File: config.mk
export PLATFORM = asap7
export DESIGN_NAME = bg_sar_readout
export DESIGN_NICKNAME = d
export VERILOG_FILES = /design/src/rtl/bg_sar_readout.sv
export SDC_FILE = /design/constraint.sdc
export NUM_CORES = 1
export LEC_CHECK = 0
export BUFFER_PORTS_ARGS = -buffer_cell BUFx2_ASAP7_75t_R
export CORE_UTILIZATION = 25
export CORNER = BC
export DETAILED_ROUTE_END_ITERATION = 12
export PLACE_DENSITY = 0.47
export SYNTH_ARGS = -nofsm -noshare
export SYNTH_HDL_FRONTEND = slang
export SYNTH_SLANG_ARGS = --single-unit
File: constraint.sdc
# times in ps, capacitances in fF
create_clock -name clk -period 355 [get_ports clk]
set_clock_uncertainty 20 [all_clocks]
set_input_delay 106.5 -clock clk [delete_from_list [all_inputs] [get_ports clk]]
set_output_delay 106.5 -clock clk [all_outputs]
set_load 2 [all_outputs]
File: src/rtl/bg_sar_readout.sv
// bg_sar_readout: SAR controller that digitises the buffered bandgap reference,
// with optional averaging of 2^AVG_LOG2 conversions per reported result.
module bg_sar_readout #(
    parameter int WIDTH         = 8,
    parameter int SAMPLE_CYCLES = 4,
    parameter int SETTLE_CYCLES = 4,
    parameter int AVG_LOG2      = 0
) (
    input  logic             clk,
    input  logic             rst_n,
    input  logic             ena,
    input  logic             start,
    input  logic             comp_in,
    output logic             sample_en,
    output logic [WIDTH-1:0] dac_code,
    output logic             busy,
    output logic [WIDTH-1:0] result,
    output logic             valid
);
    localparam int AW = WIDTH + AVG_LOG2;
    localparam int NW = AVG_LOG2 + 1;
    localparam int CMAX = SAMPLE_CYCLES > SETTLE_CYCLES ? SAMPLE_CYCLES : SETTLE_CYCLES;
    localparam int CW = $clog2(CMAX + 1);
    localparam int IW = WIDTH > 1 ? $clog2(WIDTH) : 1;
    localparam logic [CW-1:0] SAMP_LAST = CW'(SAMPLE_CYCLES - 1);
    localparam logic [CW-1:0] SET_LAST  = CW'(SETTLE_CYCLES - 1);
    localparam logic [NW-1:0] CONV_LAST = NW'((1 << AVG_LOG2) - 1);
    localparam logic [IW-1:0] TOP_BIT   = IW'(WIDTH - 1);
    localparam logic [WIDTH-1:0] MSB    = WIDTH'(1) << (WIDTH - 1);

    typedef enum logic [1:0] {IDLE, SAMPLE, BIT, DONE} state_t;

    state_t           state_q;
    logic             sync1_q, comp_s_q;
    logic [CW-1:0]    cyc_q;
    logic [IW-1:0]    bit_q;
    logic [AW-1:0]    acc_q;
    logic [NW-1:0]    conv_q;
    logic             sample_en_q, valid_q;
    logic [WIDTH-1:0] dac_q, result_q;
    logic [WIDTH-1:0] trial_mask, code_d;
    logic [AW-1:0]    acc_d;

    assign trial_mask = WIDTH'(1) << bit_q;
    // the trial bit survives only if the synchronised comparator saw Vin >= Vdac
    assign code_d     = comp_s_q ? dac_q : (dac_q & ~trial_mask);
    assign acc_d      = acc_q + AW'(code_d);

    always_ff @(posedge clk or negedge rst_n) begin
        if (!rst_n) begin
            sync1_q  <= 1'b0;
            comp_s_q <= 1'b0;
        end else begin
            sync1_q  <= comp_in;
            comp_s_q <= sync1_q;
        end
    end

    always_ff @(posedge clk or negedge rst_n) begin
        if (!rst_n) begin
            state_q     <= IDLE;
            cyc_q       <= '0;
            bit_q       <= '0;
            acc_q       <= '0;
            conv_q      <= '0;
            sample_en_q <= 1'b0;
            dac_q       <= '0;
            result_q    <= '0;
            valid_q     <= 1'b0;
        end else begin
            valid_q <= 1'b0;
            if (!ena) begin
                state_q     <= IDLE;
                cyc_q       <= '0;
                acc_q       <= '0;
                conv_q      <= '0;
                sample_en_q <= 1'b0;
                dac_q       <= '0;
            end else begin
                case (state_q)
                    IDLE: if (start) begin
                        state_q     <= SAMPLE;
                        cyc_q       <= '0;
                        acc_q       <= '0;
                        conv_q      <= '0;
                        sample_en_q <= 1'b1;
                        dac_q       <= '0;
                    end
                    SAMPLE: if (cyc_q == SAMP_LAST) begin
                        state_q     <= BIT;
                        cyc_q       <= '0;
                        bit_q       <= TOP_BIT;
                        sample_en_q <= 1'b0;
                        dac_q       <= MSB;
                    end else begin
                        cyc_q <= cyc_q + CW'(1);
                    end
                    BIT: if (cyc_q == SET_LAST) begin
                        cyc_q <= '0;
                        if (bit_q != '0) begin
                            bit_q <= bit_q - IW'(1);
                            dac_q <= code_d | (trial_mask >> 1);
                        end else begin
                            acc_q  <= acc_d;
                            conv_q <= conv_q + NW'(1);
                            dac_q  <= '0;
                            if (conv_q == CONV_LAST) begin
                                state_q <= DONE;
                            end else begin
                                state_q     <= SAMPLE;
                                sample_en_q <= 1'b1;
                            end
                        end
                    end else begin
                        cyc_q <= cyc_q + CW'(1);
                    end
                    DONE: begin
                        state_q  <= IDLE;
                        result_q <= acc_q[AW-1:AVG_LOG2];
                        valid_q  <= 1'b1;
                    end
                    default: state_q <= IDLE;
                endcase
            end
        end
    end

    assign sample_en = sample_en_q;
    assign dac_code  = dac_q;
    assign busy      = state_q != IDLE;
    assign result    = result_q;
    assign valid     = valid_q;
endmodule

==> run metrics, run 1 <==
status=completed; pwr/cell area=14800 nW/um2; Setup WS pre-CTS=59.7 ps; beginning of the worst hold path=sync1_q; cell leakage power=21.0 nW; post-cts hold buffer count=0; unrepaired setup endpoints after global routing=no; min-delay worst type=reg2reg; die area=196 um2; worst rel slew slack=57.6%; layer with the highest usage after global routing=M2; sum of net half-perimeters after detailed placement=517 um; post-synthesis sequential area ratio=38.9%; M3 layer wire length in the routed design=330 um; standard cell core area=142 um2; endpoints failing hold=0; total vias in the final route=2429; router iterations before antenna repair=3; Setup Buffers After CTS=0; Inserted Diodes=0; M4 wirelength from detailed routing=41 um; placed instance count=402; setup violators final=0; worst slack on hold paths=11.3 ps; # port buffers=23; Mapped Cells=268; layout cell share with drive strength beyond 1=31.7%; Tot GR Track Use=4.68%; initial core utilization=25.3%; M2 wire length=323 um; vias in the first global route=2242; Synth Warn #=1; # fillers=691; register-to-register path setup slack=68 ps; Data arrival, critical path=172 ps; average wire per standard cell=1.73 um; Critical R2R Launch=bit_q[0]; number of buffers inserted during clock tree synthesis=5; highest fanout seen on the critical path=17; post-synthesis register bit count=37; number of H-tree levels=2; number of sinks handled by clock tree synthesis=37; number of resized instances in the post-cts repair step=0; fin nets=326; number of distinct library cell variants in the gate-level netlist after synthesis=35; vertical extent of the die=14.0 um; category of the worst setup path capture point=output port; total gr overflow=0; overall power consumption=0.000620 W; period utilization=84.0%; Req. time, crit path=229 ps; area growth from synthesis to layout=15.8%; synthesized area per cell=0.135 um2; DRC violations left=0; r2r endpoint=acc_q[7]; aggregate routed wire length=711 um; routed vias/inst=5.92; post-synthesis instance area=36.1 um2; slew at the pin closest to its max-slew limit=136 ps; post-CTS clock slew at the launch and capture registers of the worst setup and hold paths=18 ps; highest ir drop seen on vdd=0.00275 V; grt M3 use=8.67%; final cell count without fillers=410; global-route wire length before repair=1.15 mm; worst hold path stage count=1; chip width=14.0 um; number of DRC markers in iteration 0=71; depth of the worst register-to-register path=8; clk root buf=BUFx4_ASAP7_75t_R; M2 layer usage reported by global route=11.0%; max-cap violations=0; maximum clock path buffer count=2; global routing M4 resource utilization=1.87%; final critical-path required period=298 ps; launching element of the worst setup path=state_q[0]; Hold Path End=comp_s_q; antenna viol nets, final=0; Achievable Freq=3.35 GHz; count of boundary I/O pins=24; clock insertion delay at the later pin of the skew report=43 ps; fin worst setup slack=56.6 ps; Crit Path Category=reg2out; TritonCTS clock tree=done; pin count of the biggest net entering global routing=38; total negative slack for setup checks=0 ps; max-slew violation total from the final report=0; category of the worst setup path launch point=flip-flop; standard-cell rows=44; placer congestion estimate=0.544
## layer usage
layer / share of wire [%] / up-vias
M5: 2.1 / 0
M3: 46 / 77
M1: - / 955
M4: 5.8 / 15
M2: 45 / 1382
M7: 0 / -
M6: 0 / 0
## through the flow
stage,area [um2],utilization (%)
floorplan,37.7,-
global placement,40.7,28.6
detailed placement,40.7,28.6
CTS,41.8,29.3
global route,41.8,29.3
finish,41.8,29.3
## power breakdown
part	total, W	leakage (nW)	internal [W]	switching [W]
registers	0.000207	3.92	0.000164	0.0000428
logic	0.000282	16.2	0.000132	0.000150
clock network	0.000131	0.902	0.0000733	0.0000576
total	0.000620	21.0	0.000370	0.000250
## cell type report
type	count	area (um2)	share of cell area, %
multi-input combinational	172	18.8	44.9
inverter	43	1.90	4.54
timing repair buffer	25	1.85	4.43
tap	88	2.57	6.14
clock inverter	1	0.0875	0.209
clock buffer	7	0.977	2.34
sequential	37	14.0	33.6
tie	37	1.62	3.87
## sequential cells by signal, summed over array words and instances (netlist names), 2 cells and up
name,cells
state_q,2
acc_q,8
bit_q,3
dac_code,8
result,8
cyc_q,3
## critical path, stage by stage, from the launching register on
cell                     delay, ps
DFFASRHQNx1_ASAP7_75t_R         87
NAND2x1_ASAP7_75t_R             20
BUFx2_ASAP7_75t_R               19
## how the worst max path moves through the flow
stage / to / cells after the start
3_5_place_dp: acc_q[7] / 7
3_3_place_gp: acc_q[7] / 7
5_1_grt: busy / 2
4_1_cts: busy / 2
2_1_floorplan: acc_q[6] / 6
6_report: busy / 2
## kinds of logic after synthesis
kind of cell	Yosys count	synth area share [%]
simple gates	80	20.0
compound gates	76	25.3
buf+inv	58	9.05
flops	37	38.9
xor+xnor	11	4.93
fa+ha+maj	5	1.82
other cells	1	0.121
## cell usage in the layout (no fill, tap or decap), types with 15 or more instances in the layout
cell | Yosys | routed
BUFx2_ASAP7_75t_R | 10 | 23
AND3x1_ASAP7_75t_R | 16 | 16
NAND2x1_ASAP7_75t_R | 17 | 17
TIEHIx1_ASAP7_75t_R | 1 | 37
DFFASRHQNx1_ASAP7_75t_R | 37 | 37
INVx1_ASAP7_75t_R | 42 | 42
AO21x1_ASAP7_75t_R | 20 | 20
AND2x2_ASAP7_75t_R | 16 | 16
OA21x2_ASAP7_75t_R | 15 | 15
OAI21x1_ASAP7_75t_R | 16 | 16
## synthesized netlist by cell type
library cell | number | share of area (%)
INVx1_ASAP7_75t_R | 42 | 5.1
DFFASRHQNx1_ASAP7_75t_R | 37 | 39
AO21x1_ASAP7_75t_R | 20 | 4.8
NAND2x1_ASAP7_75t_R | 17 | 4.1
AND2x2_ASAP7_75t_R | 16 | 3.9
AND3x1_ASAP7_75t_R | 16 | 3.9
OAI21x1_ASAP7_75t_R | 16 | 5.2
OA21x2_ASAP7_75t_R | 15 | 4.2
NOR2x1_ASAP7_75t_R | 13 | 3.2
BUFx2_ASAP7_75t_R | 10 | 2.0
OR3x1_ASAP7_75t_R | 8 | 1.9
OA211x2_ASAP7_75t_R | 7 | 2.3
XNOR2x2_ASAP7_75t_R | 6 | 2.7
AO31x2_ASAP7_75t_R | 5 | 3.2
MAJx2_ASAP7_75t_R | 5 | 1.8
XOR2x2_ASAP7_75t_R | 4 | 1.8
AO211x2_ASAP7_75t_R | 3 | 1.9
AOI21x1_ASAP7_75t_R | 3 | 0.97
BUFx6f_ASAP7_75t_R | 3 | 1.2
OR2x2_ASAP7_75t_R | 3 | 0.73
AND4x1_ASAP7_75t_R | 2 | 0.57
AO21x2_ASAP7_75t_R | 2 | 0.57
AO221x1_ASAP7_75t_R | 2 | 0.81
OR5x1_ASAP7_75t_R | 2 | 0.65
AND4x2_ASAP7_75t_R | 1 | 0.32
AO22x1_ASAP7_75t_R | 1 | 0.36
AO32x1_ASAP7_75t_R | 1 | 0.32
AOI221x1_ASAP7_75t_R | 1 | 0.57
BUFx3_ASAP7_75t_R | 1 | 0.24
BUFx4f_ASAP7_75t_R | 1 | 0.32
INVx2_ASAP7_75t_R | 1 | 0.16
NAND3x1_ASAP7_75t_R | 1 | 0.44
OR3x2_ASAP7_75t_R | 1 | 0.28
TIEHIx1_ASAP7_75t_R | 1 | 0.12
XNOR2x1_ASAP7_75t_R | 1 | 0.48
No activity file was read; power rests on OpenSTA's default activity.
==> inputs of run 2 (changes only) <==
==> constraint.sdc (replaced) <==
# times in ps, capacitances in fF
create_clock -name clk -period 280 [get_ports clk]
set_clock_uncertainty 20 [all_clocks]
set_input_delay 84 -clock clk [delete_from_list [all_inputs] [get_ports clk]]
set_output_delay 84 -clock clk [all_outputs]
set_load 2 [all_outputs]
==> run metrics, run 2 (same netlist as run 1, synthesis figures left out) <==
status=completed; layout cell share with drive strength beyond 1=34.9%; Inserted Diodes=0; Data arrival, critical path=164 ps; count of boundary I/O pins=24; post-cts hold buffer count=0; part of the total power dissipated in the clock network=20.1%; Setup Buffers After CTS=0; final cell count without fillers=426; TritonCTS clock tree=done; global-route wire length before repair=1.18 mm; sequential cell fraction of total power=28.9%; antenna viol nets, final=0; highest ir drop seen on vdd=0.00287 V; most common library cell in the layout ignoring fill and taps=INVx1_ASAP7_75t_R; placed instance count=415; max-slew violation total from the final report=0; clk root buf=BUFx4_ASAP7_75t_R; number of H-tree levels=2; most frequent cells in the layout=42 x INVx1_ASAP7_75t_R, 37 x DFFASRHQNx1_ASAP7_75t_R, 37 x TIEHIx1_ASAP7_75t_R; total negative slack for setup checks=0 ps; average wire per standard cell=1.68 um; router iterations before antenna repair=2; DRC violations left=0; die area=196 um2; number of buffers inserted during clock tree synthesis=5; clock insertion delay at the later pin of the skew report=42 ps; Achievable Freq=3.73 GHz; final critical-path required period=268 ps; slew at the pin closest to its max-slew limit=139 ps; # port buffers=23; number of DRC markers in iteration 0=71; standard cell core area=142 um2; number of resized instances in the post-cts repair step=0; worst rel slew slack=56.6%; total gr overflow=0; pin count of the biggest net entering global routing=38; min-delay worst type=reg2reg; part of the power in combinational logic=51.0%; setup violators final=0; highest fanout seen on the critical path=10; aggregate routed wire length=715 um; final core utilization=30.4%; placer congestion estimate=0.522; category of the worst setup path launch point=flip-flop; category of the worst setup path capture point=output port; routed vias/inst=5.85; Psw=0.000319 W; endpoints failing hold=0; unrepaired setup endpoints after global routing=no; vertical extent of the die=14.0 um; post-CTS clock slew at the launch and capture registers of the worst setup and hold paths=17 ps; total vias in the final route=2493; Crit Path Category=reg2out; pwr/cell area=19000 nW/um2; chip width=14.0 um; number of sinks handled by clock tree synthesis=37; standard-cell rows=44; period utilization=95.7%; area growth from synthesis to layout=19.7%; maximum clock path buffer count=2; sum of net half-perimeters after detailed placement=532 um; initial core utilization=25.3%; net switching share of the total power=38.9%; worst slack on hold paths=11.2 ps; max-cap violations=0; Tot GR Track Use=4.73%; fin nets=342; Req. time, crit path=176 ps; vias in the first global route=2380; cell-internal power=0.000501 W; cell leakage power=22.8 nW
[run 2: worst max-delay path, cell delays in order (launching register included)]
cell,delay (ps)
DFFASRHQNx1_ASAP7_75t_R,63
BUFx3_ASAP7_75t_R,31
NAND2x1_ASAP7_75t_R,11
BUFx2_ASAP7_75t_R,16
[run 2: worst paths after layout]
kind,cells after the start,slack [ps],end,startpoint
setup / recovery,3,12,busy,state_q[0]
hold / removal,1,11,comp_s_q,sync1_q
setup reg to reg,9,13,acc_q[7],bit_q[1]
hold reg to reg,1,11,comp_s_q,sync1_q
max in group asynchronous,1,167,bit_q[1],rst_n
min in group asynchronous,1,43,result[6],rst_n
[run 2: routing by layer]
metal	vias up	GRT usage (%)	wire, um
M1	986	-	-
M2	1419	11.0	331
M3	73	9.27	333
M4	15	1.67	39
M5	0	1.04	10
M6	0	0	0
M7	-	0	0
[run 2: metrics by stage]
stage / worst slack (ps) / power, W / instance area [um2]
after CTS: 3.20 / 0.000816 / 42.9
after floorplan: 23.4 / 0.000571 / 37.7
after global placement: 8.70 / 0.000651 / 41.9
after detailed placement: 6.56 / 0.000649 / 41.9
final: 12.2 / 0.000819 / 43.2
after global routing: 4.73 / 0.000855 / 43.2
[run 2: power by group through the flow]
stage / combinational (W) / clock, W / sequential [W]
3_5_place_dp: 0.000401 / 0 / 0.000249
4_1_cts: 0.000402 / 0.000170 / 0.000244
5_1_grt: 0.000439 / 0.000175 / 0.000240
6_report: 0.000418 / 0.000165 / 0.000237
3_3_place_gp: 0.000403 / 0 / 0.000249
2_1_floorplan: 0.000338 / 0 / 0.000234
[run 2: cell type report]
class | count | area [um2]
Fill cell | 703 | 99.2
Sequential cell | 37 | 14.0
Clock buffer | 8 | 1.05
Timing Repair Buffer | 41 | 3.31
Inverter | 43 | 1.90
Tap cell | 88 | 2.57
Tie cell | 37 | 1.62
Multi-Input combinational cell | 172 | 18.8
==> inputs of run 3 (changes only) <==
--- a/config.mk
+++ b/config.mk
@@ -6,10 +6,10 @@
 export NUM_CORES = 1
 export LEC_CHECK = 0
 export BUFFER_PORTS_ARGS = -buffer_cell BUFx2_ASAP7_75t_R
-export CORE_UTILIZATION = 25
+export CORE_UTILIZATION = 50
 export CORNER = BC
 export DETAILED_ROUTE_END_ITERATION = 12
-export PLACE_DENSITY = 0.47
+export PLACE_DENSITY = 0.7
 export SYNTH_ARGS = -nofsm -noshare
 export SYNTH_HDL_FRONTEND = slang
 export SYNTH_SLANG_ARGS = --single-unit
==> run metrics, run 3 (same netlist as run 1, synthesis figures left out) <==
peak per-stage delay on the critical path=64 ps; area growth from synthesis to layout=16.2%; max-slew violation total from the final report=0; number of DRC markers in iteration 0=99; most frequent cells in the layout=42 x INVx1_ASAP7_75t_R, 37 x DFFASRHQNx1_ASAP7_75t_R, 37 x TIEHIx1_ASAP7_75t_R; period utilization=98.0%; critical-path cell with the highest stage delay=DFFASRHQNx1_ASAP7_75t_R; slew at the pin closest to its max-slew limit=120 ps; part of the power in combinational logic=51.4%; post-CTS clock slew at the launch and capture registers of the worst setup and hold paths=26 ps; standard-cell rows=31; endpoints failing hold=0; Tot GR Track Use=7.49%; M3 layer wire length in the routed design=332 um; cells along the critical path=AND4x2, OR3x2, MAJx2, AO211x2, AO211x2, AO31x2, AND4x1, AO211x2; number of sinks handled by clock tree synthesis=37; pin count of the biggest net entering global routing=38; clock insertion delay at the later pin of the skew report=39 ps; global-route wire length before repair=1.07 mm; initial core utilization=51.2%; uppermost signal routing layer after detailed routing=M5; number of resized instances in the post-cts repair step=0; average wire per standard cell=1.62 um; chip width=10.5 um; aggregate routed wire length=640 um; DRC violations left=0; Sequential cell area=14.0 um2; part of the total power dissipated in the clock network=17.7%; M2 wire length=251 um; antenna viol nets, final=0; total vias in the final route=2508; most frequent CP cell=AO211x2_ASAP7_75t_R; router iterations before antenna repair=2; cell leakage power=22.2 nW; standard cell core area=70.5 um2; worst rel slew slack=62.5%; pwr/cell area=18600 nW/um2; placed instance area=40.9 um2; number of H-tree levels=2; min-delay worst type=reg2reg; clk root buf=BUFx2_ASAP7_75t_R; total gr overflow=0; Inserted Diodes=0; routed vias/inst=6.33; category of the worst setup path launch point=flip-flop; post-cts hold buffer count=0; setup violators final=0; Crit Path Category=reg2reg; category of the worst setup path capture point=flip-flop; Achievable Freq=3.64 GHz; TritonCTS clock tree=done; max-cap violations=0; status=completed; total negative slack for setup checks=0 ps; most common library cell in the layout ignoring fill and taps=INVx1_ASAP7_75t_R; sequential cell fraction of total power=30.9%; vias in the first global route=2321; area of the multi-input gates=18.8 um2; fin nets=338; # port buffers=23; Post-Layout Inst Area=41.9 um2; number of buffers inserted during clock tree synthesis=5; Req. time, crit path=288 ps; overall power consumption=0.000779 W; unrepaired setup endpoints after global routing=no; # fillers=425; highest fanout seen on the critical path=8; highest ir drop seen on vdd=0.00414 V; M4 wirelength from detailed routing=43 um; Psw=0.000317 W; die area=110 um2; sum of net half-perimeters after detailed placement=491 um; count of boundary I/O pins=24; Setup Buffers After CTS=0; cell-internal power=0.000462 W; net switching share of the total power=40.7%; critical path's top delay family=compound AO/OA/AOI/OAI gates; maximum clock path buffer count=2; placer congestion estimate=0.559; vertical extent of the die=10.5 um; layout cell share with drive strength beyond 1=34.1%; Buf+Inv Stages, Crit Path=0; final critical-path required period=274 ps; Data arrival, critical path=283 ps
==> run 3: routing by layer <==
metal	track usage, %	vias up
M7	0	-
M6	0	0
M5	1.64	0
M4	2.02	21
M3	15.5	113
M2	17.2	1395
M1	-	979
==> run 3: power groups by stage <==
stage | sequential [W] | clock [W] | combinational (W)
global placement | 0.000251 | 0 | 0.000383
floorplan | 0.000234 | 0 | 0.000338
detailed placement | 0.000253 | 0 | 0.000386
finish | 0.000241 | 0.000138 | 0.000400
global route | 0.000244 | 0.000146 | 0.000421
CTS | 0.000248 | 0.000141 | 0.000387
==> run 3: final cells by class <==
cell class	instances	share of cell area, %
Clock buffer	7	1.84
Clock inverter	1	0.243
Inverter	43	4.52
Multi-Input combinational cell	172	44.7
Sequential cell	37	33.4
Tap cell	62	4.31
Tie cell	37	3.86
Timing Repair Buffer	37	7.06
==> run 3: path summary, 6_finish.rpt <==
path / startpoint / end / slack [ps] / depth (start not counted)
worst max-delay path: bit_q[0] / acc_q[7] / 6 / 8
worst min-delay path: sync1_q / comp_s_q / 11 / 1
worst max register to register: bit_q[0] / acc_q[7] / 6 / 8
worst min register to register: sync1_q / comp_s_q / 11 / 1
max in group asynchronous: rst_n / cyc_q[0] / 172 / 1
min in group asynchronous: rst_n / result[6] / 42 / 1
==> run 3: through the flow <==
stage	setup WS, ps	hold WS [ps]	instances	utilization (%)
after floorplan	23.4	10.8	304	-
after global placement	7.45	11.2	387	58.0
after detailed placement	4.20	12.1	387	58.0
after CTS	1.28	10.9	395	59.3
after global routing	2.30	12.2	396	59.5
final	5.60	10.7	396	59.5
